`src/rtl/prog_delay_line_pkg.sv`:
```
// Shared defaults, delay-width helper, delay clamp and strobe-op encoding
// for the programmable delay line.
package prog_delay_line_pkg;

    localparam int W_DEF        = 14;
    localparam int CH_DEF       = 2;
    localparam int DEPTH_DEF    = 32;
    localparam int INIT_DLY_DEF = 5;

    typedef enum logic [1:0] {
        OP_IDLE,
        OP_STROBE,
        OP_FLUSH
    } op_e;

    // One extra bit so that a delay of exactly DEPTH is representable.
    function automatic int dly_width(input int depth);
        return $clog2(depth) + 1;
    endfunction

    function automatic int unsigned clamp_delay(input int unsigned val, input int unsigned depth);
        if (val < 1)
            return 1;
        else if (val > depth)
            return depth;
        return val;
    endfunction

endpackage

```
`src/rtl/dl_ring_ram.sv`:
```
// Circular sample store: one synchronous write port, one asynchronous read port,
// so a read in the write cycle returns the old contents (read-first).
module dl_ring_ram #(
    parameter  int DW    = 28,
    parameter  int DEPTH = 32,
    localparam int AW    = $clog2(DEPTH)
) (
    input  logic          clk,
    input  logic          i_we,
    input  logic [AW-1:0] i_wr_addr,
    input  logic [DW-1:0] i_wr_data,
    input  logic [AW-1:0] i_rd_addr,
    output logic [DW-1:0] o_rd_data
);

    logic [DW-1:0] r_mem [DEPTH];

    // NOTE: storage has no reset; validity is tracked by the fill counter instead,
    // which keeps this mappable onto distributed RAM.
    always_ff @(posedge clk) begin
        if (i_we)
            r_mem[i_wr_addr] <= i_wr_data;
    end

    assign o_rd_data = r_mem[i_rd_addr];

endmodule

```
`src/rtl/prog_delay_line.sv`:
```
// Multi-channel programmable sample delay: shared write pointer, fill counter and
// delay register around a read-first ring RAM, with a registered output stage.
module prog_delay_line
    import prog_delay_line_pkg::*;
#(
    parameter int W        = W_DEF,
    parameter int CH       = CH_DEF,
    parameter int DEPTH    = DEPTH_DEF,
    parameter int DLY_W    = dly_width(DEPTH),
    parameter int INIT_DLY = INIT_DLY_DEF,
    parameter int BLANK    = 1
) (
    input  logic              clk,
    input  logic              rstn,
    input  logic              en,
    input  logic [CH*W-1:0]   data_in,
    input  logic              delay_load,
    input  logic [DLY_W-1:0]  delay_val,
    input  logic              flush,
    output logic [CH*W-1:0]   data_out,
    output logic              out_valid,
    output logic [DLY_W-1:0]  cur_delay,
    output logic              delay_clamped
);

    localparam int AW = $clog2(DEPTH);
    localparam int DW = CH * W;

    logic [AW-1:0]    r_wr_ptr;
    logic [DLY_W-1:0] r_fill;
    logic [DLY_W-1:0] r_cur_delay;
    logic             r_clamped;
    logic             r_out_valid;
    logic [DW-1:0]    r_data_out;

    logic [DLY_W-1:0] w_load_dly;
    logic [DLY_W-1:0] w_eff_dly;
    logic [AW-1:0]    w_rd_addr;
    logic [DW-1:0]    w_rd_data;
    logic             w_fill_ok;
    op_e              w_op;

    assign w_load_dly = DLY_W'(clamp_delay(32'(delay_val), DEPTH));
    // A load in the same cycle as a strobe steers that strobe's read.
    assign w_eff_dly  = delay_load ? w_load_dly : r_cur_delay;
    // D == DEPTH wraps to the write slot itself; the read-first RAM returns the old sample.
    assign w_rd_addr  = r_wr_ptr - w_eff_dly[AW-1:0];
    assign w_fill_ok  = (r_fill >= w_eff_dly);

    // NOTE: every output of a combinational block gets a default first, so no latch is inferred.
    always_comb begin
        w_op = OP_IDLE;
        if (flush)
            w_op = OP_FLUSH;
        else if (en)
            w_op = OP_STROBE;
    end

    dl_ring_ram #(
        .DW    (DW),
        .DEPTH (DEPTH)
    ) u_ram (
        .clk       (clk),
        .i_we      (w_op == OP_STROBE),
        .i_wr_addr (r_wr_ptr),
        .i_wr_data (data_in),
        .i_rd_addr (w_rd_addr),
        .o_rd_data (w_rd_data)
    );

    // NOTE: all state updates use non-blocking assignments so every register sees
    // pre-edge values of the others, regardless of statement order.
    always_ff @(posedge clk or negedge rstn) begin
        if (!rstn) begin
            r_wr_ptr    <= '0;
            r_fill      <= '0;
            r_cur_delay <= DLY_W'(INIT_DLY);
            r_clamped   <= 1'b0;
            r_out_valid <= 1'b0;
            r_data_out  <= '0;
        end else begin
            if (delay_load) begin
                r_cur_delay <= w_load_dly;
                r_clamped   <= (w_load_dly != delay_val);
            end
            case (w_op)
                OP_FLUSH: begin
                    r_wr_ptr    <= '0;
                    r_fill      <= '0;
                    r_out_valid <= 1'b0;
                    if (BLANK != 0)
                        r_data_out <= '0;
                end
                OP_STROBE: begin
                    r_wr_ptr    <= r_wr_ptr + 1'b1;
                    if (r_fill != DLY_W'(DEPTH))
                        r_fill <= r_fill + 1'b1;
                    r_out_valid <= w_fill_ok;
                    r_data_out  <= (BLANK != 0 && !w_fill_ok) ? '0 : w_rd_data;
                end
                default: ;
            endcase
        end
    end

    assign data_out      = r_data_out;
    assign out_valid     = r_out_valid;
    assign cur_delay     = r_cur_delay;
    assign delay_clamped = r_clamped;

endmodule

```
`config.mk`:
```
export PLATFORM = asap7
export DESIGN_NAME = prog_delay_line
export DESIGN_NICKNAME = d
export VERILOG_FILES = /design/src/rtl/prog_delay_line_pkg.sv /design/src/rtl/dl_ring_ram.sv /design/src/rtl/prog_delay_line.sv
export SDC_FILE = /design/constraint.sdc
export NUM_CORES = 1
export LEC_CHECK = 0
export BUFFER_PORTS_ARGS = -buffer_cell BUFx2_ASAP7_75t_R
export CAP_MARGIN = 25
export CELL_PAD_IN_SITES_DETAIL_PLACEMENT = 0
export CELL_PAD_IN_SITES_GLOBAL_PLACEMENT = 2
export CORE_MARGIN = 2
export CORE_UTILIZATION = 43
export CORNER = WC
export DETAILED_ROUTE_END_ITERATION = 6
export GPL_ROUTABILITY_DRIVEN = 0
export PLACE_DENSITY_LB_ADDON = 0.1
export SYNTH_ARGS = -nofsm -noshare
export SYNTH_HDL_FRONTEND = slang
export SYNTH_SLANG_ARGS = --single-unit
```
`constraint.sdc`:
```
# times in ps, capacitances in fF
create_clock -name clk -period 1556 [get_ports clk]
set_clock_uncertainty 5 [all_clocks]
set_input_delay 155.6 -clock clk [delete_from_list [all_inputs] [get_ports clk]]
set_output_delay 155.6 -clock clk [all_outputs]
set_load 2 [all_outputs]
```
==> results.py, run 1 <==
metrics = {
    "drt": {
        "ant_nets": 0,
        "viasPerCell": 8.618,
        "drt-wirelength-per-cell_um": 3.357,
        "num_vias": 40450,
        "remaining_drc_errors": 0,
        "first_iter_violations": 918,
        "drt_first_pass_iters": 4,
        "drt-total-wl_um": 15760,
    },
    "setup_path": {
        "worst-path-stages": 13,
        "worstPathRequired_ps": 1685,
        "cp_data_arrival_time_ps": 1162,
        "critPathMaxFanout": 38,
        "timing.rr.start": "r_wr_ptr[0]",
        "end_kind": "flop",
        "slowest_stage": "FAx1",
        "reg2reg_to": "data_out[24]",
        "cpPeakStageDelay_ps": 165,
        "worstPathCellList": "BUFx2 > OR4x1 > AOI211x1 > OAI21x1 > INVx1 > FAx1 > INVx3 > OR2x2 > BUFx5 > AOI211x1 > OR4x1 > AOI221x1 > OAI21x1",
        "crit_family": "buffers and inverters",
        "crit_type": "input port to flop",
        "reg2reg_depth": 10,
        "critPathLaunchType": "input port",
        "rrSetupSlack_ps": 541,
        "cp_num_buf_inv": 4,
    },
    "timing": {
        "hold_viol": 0,
        "rsz0062_at_grt": "false",
        "worstMarginPinSlew_ps": 264.1,
        "finalCritPeriodShare": 0.6641,
        "finalSetupTns_ps": 0,
        "slew_viol_final": 0,
        "period_minus_slack_ps": 1033,
        "timing.final.ws_setup_ps": 522.6,
        "relSlewSlack": 0.1747,
        "timing.fmax_mhz": 967.7,
        "setup_viol_count_final": 0,
    },
    "finish": {
        "drive_gt1_frac": 0.09457,
        "multi_input_area_um2": 300.8,
        "fill_cells": 7030,
        "seq_area_um2": 279.1,
        "syn_to_final_growth_pct": 2.046,
        "finalNetCount": 4345,
        "antenna_cells": 0,
    },
    "pwr": {
        "power_leakage_nw": 7518,
        "ir_drop_uv": 2060,
        "p_switching_mw": 0.3744,
        "p_sw_frac": 0.2771,
        "pwr-share-comb": 0.198,
        "p_per_area_nw_per_um2": 2140,
        "clockPowerShare": 0.327,
        "internal_power_mw": 0.9693,
        "power_frac_seq": 0.475,
    },
    "yosys": {
        "synth.cell_area_um2": 618.6,
        "yosysTopAreaCell": "DFFHQNx1",
        "async_reset_ff_frac": 0.04984,
        "synth-seq-cells": 943,
        "synth_flop_cell": "DFFHQNx1",
        "synth_top_area_frac": 0.4223,
        "syn-instance-count": 4538,
        "yosysWarnings": 1,
        "synth.area.top_cells": "DFFHQNx1 (42%), AO21x1 (15%), NOR2x1 (12%), AOI211x1 (6.4%), AND3x1 (6.1%)",
        "ys_seq_area_frac": 0.4511,
        "syn_area_per_cell_um2": 0.1363,
        "synth_cell_type_count": 34,
    },
    "placement": {
        "place_ws_ps": 379.4,
        "portBuffers": 74,
        "place_hpwl_um": 8903,
    },
    "clock_tree": {
        "cts_resized": 0,
        "cts_buffers": 55,
        "htreeDepth": 2,
        "cts_tree": "built",
        "cts_buffer_depth": 3,
        "clk_pin_slew_ps": 23,
        "root_buffer": "BUFx8",
        "clock_sinks": 943,
        "postCtsSetupRepairBufs": 0,
        "insertion_delay_ps": 159,
        "cts_hold_buf": 0,
    },
    "die": {
        "boundaryPins": 75,
        "die_area_um2": 1758,
        "coreArea_um2": 1421,
        "die_width_um": 41.93,
        "num_rows": 139,
        "die_h_um": 41.93,
        "start_util": 0.4355,
    },
    "job": {
        "max_cap_viol_count": 0,
    },
    "global_routing": {
        "grt_pass1_wl_um": 22470,
        "grt_use_total": 0.1029,
        "grt_max_degree": 84,
        "grt-ovfl-total": 0,
        "grt_pass1_vias": 34870,
    },
    "worst_hold_path": {
        "hp-class": "input port to asynchronous set/reset pin",
    },
    "run_status": {
        "status": "finished, final reports clean",
    },
}
==> through the flow <==
step	std cells	power, mW	utilization	instance area (um2)	hold slack, ps
after floorplan	4584	0.8802	-	620.7	88.70
after global placement	4595	0.9262	0.4278	607.8	92.10
after detailed placement	4595	0.9261	0.4278	607.8	91.66
after CTS	4694	1.357	0.4444	631.3	15.19
after global routing	4694	1.389	0.4444	631.3	9.171
final	4694	1.351	0.4444	631.3	17.26
==> synthesized netlist by cell type, types with 4 or more instances <==
library cell	count
OA21x2	31
AOI221x1	28
OAI21x1	30
AND3x1	433
INVx1	58
BUFx3	33
AND2x2	33
AO21x1	1092
AO221x1	57
NAND2x1	40
OA22x2	57
DFFASRHQNx1	47
DFFHQNx1	896
BUFx2	454
AOI211x1	225
OA211x2	5
OR2x2	13
NOR2x1	877
OR3x1	11
XNOR2x2	8
AND4x1	33
AO31x2	4
OR4x1	58
==> kinds of logic after synthesis <==
group	Yosys count	share of synthesized area
AO/OA/AOI/OAI	1534	0.2683
XOR/XNOR	9	0.002333
AND/OR/NAND/NOR	1500	0.2144
buffers and inverters	547	0.06260
flip-flops	943	0.4511
other	1	0.00007070
adder cells (fa/ha/maj)	4	0.001084
==> layer usage <==
metal | wire length (um) | vias up | GRT usage
M1 | - | 15210 | -
M2 | 7070 | 23470 | 0.2629
M3 | 7490 | 1604 | 0.2072
M4 | 952 | 170 | 0.01678
M5 | 246 | 0 | 0.01295
M6 | 0 | 0 | 0
M7 | 0 | - | 0
==> power groups by stage <==
stage | Combinational, mW | Sequential [mW] | Clock [mW]
after global routing | 0.281 | 0.643 | 0.464
after floorplan | 0.224 | 0.657 | 0
after CTS | 0.268 | 0.642 | 0.448
after global placement | 0.266 | 0.660 | 0
final | 0.268 | 0.642 | 0.442
after detailed placement | 0.267 | 0.659 | 0
==> final cells by class <==
cell class,instances,area share
clock buffer,88,0.03584
clock inverter,11,0.001386
inverter,59,0.004203
multi-input combinational,3047,0.4765
sequential,943,0.4421
tap,348,0.01607
tie,47,0.003256
timing repair buffer,151,0.02069
==> how the worst max path moves through the flow <==
stage / startpoint / to / slack, ps
3_3_place_gp: delay_val[1] / data_out[25] / 390
5_1_grt: delay_val[1] / data_out[24] / 503
2_1_floorplan: delay_load / data_out[10] / 534
3_5_place_dp: delay_val[1] / data_out[25] / 379
4_1_cts: r_wr_ptr[0] / data_out[24] / 542
6_report: delay_val[1] / data_out[24] / 523
==> cell usage in the layout (no fill, tap or decap), drive strengths merged, types with 28 or more instances in the layout <==
cell type,count
AO21,1093
DFFHQN,896
NOR2,878
AND3,433
BUF,239
AOI211,225
INV,70
OR4,58
AO221,57
OA22,57
DFFASRHQN,47
TIEHI,47
NAND2,41
AND2,33
AND4,33
OA21,31
OAI21,30
AOI221,28
==> state kept, by name, indices dropped and copies added, names as in the netlist <==
| signal | cells |
|---|---|
| r_wr_ptr | 5 |
| r_fill | 6 |
| cur_delay | 6 |
| delay_clamped | 1 |
| u_ram.r_mem | 896 |
| data_out | 28 |
| out_valid | 1 |
Power figures use the tool's default switching activity.
==> inputs of run 2 (changes only) <==
--- a/config.mk
+++ b/config.mk
@@ -5,12 +5,13 @@
 export SDC_FILE = /design/constraint.sdc
 export NUM_CORES = 1
 export LEC_CHECK = 0
+export ABC_AREA = 1
 export BUFFER_PORTS_ARGS = -buffer_cell BUFx2_ASAP7_75t_R
 export CAP_MARGIN = 25
 export CELL_PAD_IN_SITES_DETAIL_PLACEMENT = 0
 export CELL_PAD_IN_SITES_GLOBAL_PLACEMENT = 2
 export CORE_MARGIN = 2
-export CORE_UTILIZATION = 43
+export CORE_UTILIZATION = 38
 export CORNER = WC
 export DETAILED_ROUTE_END_ITERATION = 6
 export GPL_ROUTABILITY_DRIVEN = 0
==> constraint.sdc (replaced) <==
# times in ps, capacitances in fF
create_clock -name clk -period 875 [get_ports clk]
set_clock_uncertainty 5 [all_clocks]
set_input_delay 87.5 -clock clk [delete_from_list [all_inputs] [get_ports clk]]
set_output_delay 87.5 -clock clk [all_outputs]
set_load 2 [all_outputs]
==> results.py, run 2 <==
metrics = {
    "run_status": {
        "status": "finished, final reports clean",
    },
    "timing": {
        "timing.fmax_mhz": 1254,
        "holdWs_ps": 22.34,
        "setup_viol_count_final": 0,
        "worstMarginPinSlew_ps": 317.0,
        "slew_viol_final": 0,
        "period_minus_slack_ps": 797.4,
        "finalSetupTns_ps": 0,
        "hold_viol": 0,
        "relSlewSlack": 0.009483,
        "rsz0062_at_grt": "false",
        "finalCritPeriodShare": 0.9114,
    },
    "finish": {
        "most-common-layout-cells": "NOR2x1 (911), DFFHQNx1 (896), AO21x1 (772), INVx1 (767), NAND2x1 (690)",
        "top_register": "u_ram.r_mem",
        "drive_gt1_frac": 0.1432,
        "syn_to_final_growth_pct": 5.634,
        "largest_reg_flops": 896,
        "antenna_cells": 0,
        "fill_cells": 9572,
        "finalNetCount": 5941,
        "fin_util": 0.4040,
        "layout_commonest_cell": "NOR2x1",
    },
    "pwr": {
        "ir_drop_uv": 3010,
        "p_per_area_nw_per_um2": 3428,
        "power_leakage_nw": 9640,
        "finalPower_mw": 2.562,
    },
    "drt": {
        "drt_first_pass_iters": 6,
        "num_vias": 48470,
        "remaining_drc_errors": 0,
        "first_iter_violations": 883,
        "ant_nets": 0,
        "viasPerCell": 7.637,
        "drt-total-wl_um": 19870,
        "drt-wirelength-per-cell_um": 3.131,
    },
    "setup_path": {
        "cp_data_arrival_time_ps": 890,
        "path_common_cell": "OAI21x1",
        "critPathMaxFanout": 12,
        "worstPathRequired_ps": 967,
        "crit_type": "flop to flop",
        "end_kind": "flop",
        "worstPathCellList": "NAND2x1 > NAND2x1 > INVx1 > AND3x1 > BUFx2 > FAx1 > BUFx2 > INVx4 > BUFx6f > BUFx2 > OAI21x1 > OAI21x1 > NOR2x1 > OAI21x1 > NOR2x1 > OAI21x1",
        "slowest_stage": "DFFASRHQNx1",
        "critPathLaunchType": "flop",
        "cpPeakStageDelay_ps": 98,
    },
    "die": {
        "die_area_um2": 2223,
        "boundaryPins": 75,
        "die_h_um": 47.15,
        "die_width_um": 47.15,
        "start_util": 0.3825,
        "num_rows": 159,
        "coreArea_um2": 1850,
    },
    "clock_tree": {
        "cts_buffers": 58,
        "clk_pin_slew_ps": 23,
        "htreeDepth": 2,
        "root_buffer": "BUFx16f",
        "insertion_delay_ps": 139,
        "cts_tree": "built",
        "clock_sinks": 943,
        "postCtsSetupRepairBufs": 0,
        "cts_buffer_depth": 3,
    },
    "yosys": {
        "synth_common_cells": "NOR2x1 (911), DFFHQNx1 (896), INVx1 (797)",
        "syn-instance-count": 5929,
        "yosysTopAreaCell": "DFFHQNx1",
        "synth.area.top_cells": "DFFHQNx1 (37%), NOR2x1 (11%), OAI21x1 (9.8%), AO21x1 (9.5%), NAND2x1 (8.5%)",
        "yosysWarnings": 1,
        "synth_top_area_frac": 0.3693,
        "async_reset_ff_frac": 0.04984,
        "synth_flop_cell": "DFFHQNx1",
        "syn_area_per_cell_um2": 0.1193,
        "synth-seq-cells": 943,
        "ys_seq_area_frac": 0.3945,
        "synth_cell_type_count": 33,
        "synth.cell_area_um2": 707.5,
        "synth_most_common_cell": "NOR2x1",
    },
    "job": {
        "max_cap_viol_count": 0,
    },
    "global_routing": {
        "grt.m2_usage": 0.2790,
        "grt-busiest-layer": "M2",
        "grt_max_degree": 57,
        "grt_pass1_vias": 40760,
        "grt_pass1_wl_um": 28030,
        "grt_use_total": 0.1050,
        "m4_usage": 0.01907,
        "use_m3": 0.2026,
        "grt-ovfl-total": 0,
    },
    "worst_hold_path": {
        "hp-class": "input port to flop",
    },
    "placement": {
        "portBuffers": 74,
        "place_hpwl_um": 12900,
    },
}
run 2: cells by family (layout without fill, tap and decap cells):
family	count (synthesis)	after routing	synth area share
AOI/OAI and AO/OA	1935	1935	0.2827
xor gates and xnor gates	8	8	0.001813
adders and majority gates	5	5	0.001133
buffers and inverters	1292	1266	0.1039
DFF	943	943	0.3945
other	1	47	0.00006182
and+or+nand+nor	1745	1745	0.2159
run 2: stage by stage:
stage,worst slack (ps),std cells,instance area (um2)
finish,77.55,6347,747.4
global route,43.28,6347,747.4
CTS,83.39,6345,747.1
detailed placement,46.95,6200,713.4
global placement,-9.662,6198,713.2
floorplan,39.03,5975,709.5
run 2: per-layer routing:
layer,part of all wire,routed length [um]
M2,0.47,9329
M3,0.46,9095
M4,0.062,1223
M5,0.011,222
M6,0,0
M7,0,0
run 2: path summary, 6_finish.rpt:
kind                         startpoint                end  slack (ps)  cells past startpoint
max reg2reg                cur_delay[0]        data_out[3]          78                     16
min reg2reg                   r_fill[1]          r_fill[1]          91                      1
max in group asynchronous          rstn       cur_delay[0]         725                      3
min in group asynchronous          rstn          out_valid          35                      3
min                          data_in[0]  u_ram.r_mem[6][0]          22                      2
max                        cur_delay[0]        data_out[3]          78                     16
run 2: where the power goes:
part	switching [mW]	total [mW]	internal, mW
clock network	0.379	0.972	0.593
logic	0.364	0.537	0.167
registers	0.0130	1.05	1.04
total	0.756	2.56	1.80
run 2: layout make-up:
| cell class | instances | area (um2) | share of cell area |
|---|---|---|---|
| Timing Repair Buffer | 358 | 33.11 | 0.04430 |
| Sequential cell | 943 | 279.1 | 0.3734 |
| Inverter | 799 | 35.50 | 0.04750 |
| Clock inverter | 10 | 1.166 | 0.001561 |
| Tie cell | 47 | 2.056 | 0.002751 |
| Clock buffer | 99 | 29.93 | 0.04005 |
| Multi-Input combinational cell | 3693 | 354.9 | 0.4749 |
| Tap cell | 398 | 11.61 | 0.01553 |
run 2: critical path, delay by kind of cell, from the launching register on:
family          cells  cell delay, ps
buf+inv             6             287
simple gates        5             153
compound gates      4             102
flops               1              98
fa+ha+maj           1              85
run 2: repair_timing:
item / CTS / global route
resized for setup: 0 / 0
hold buffers: 36 / 0
setup endpoints to repair: 0 / 0
hold endpoints to repair: 213 / 0
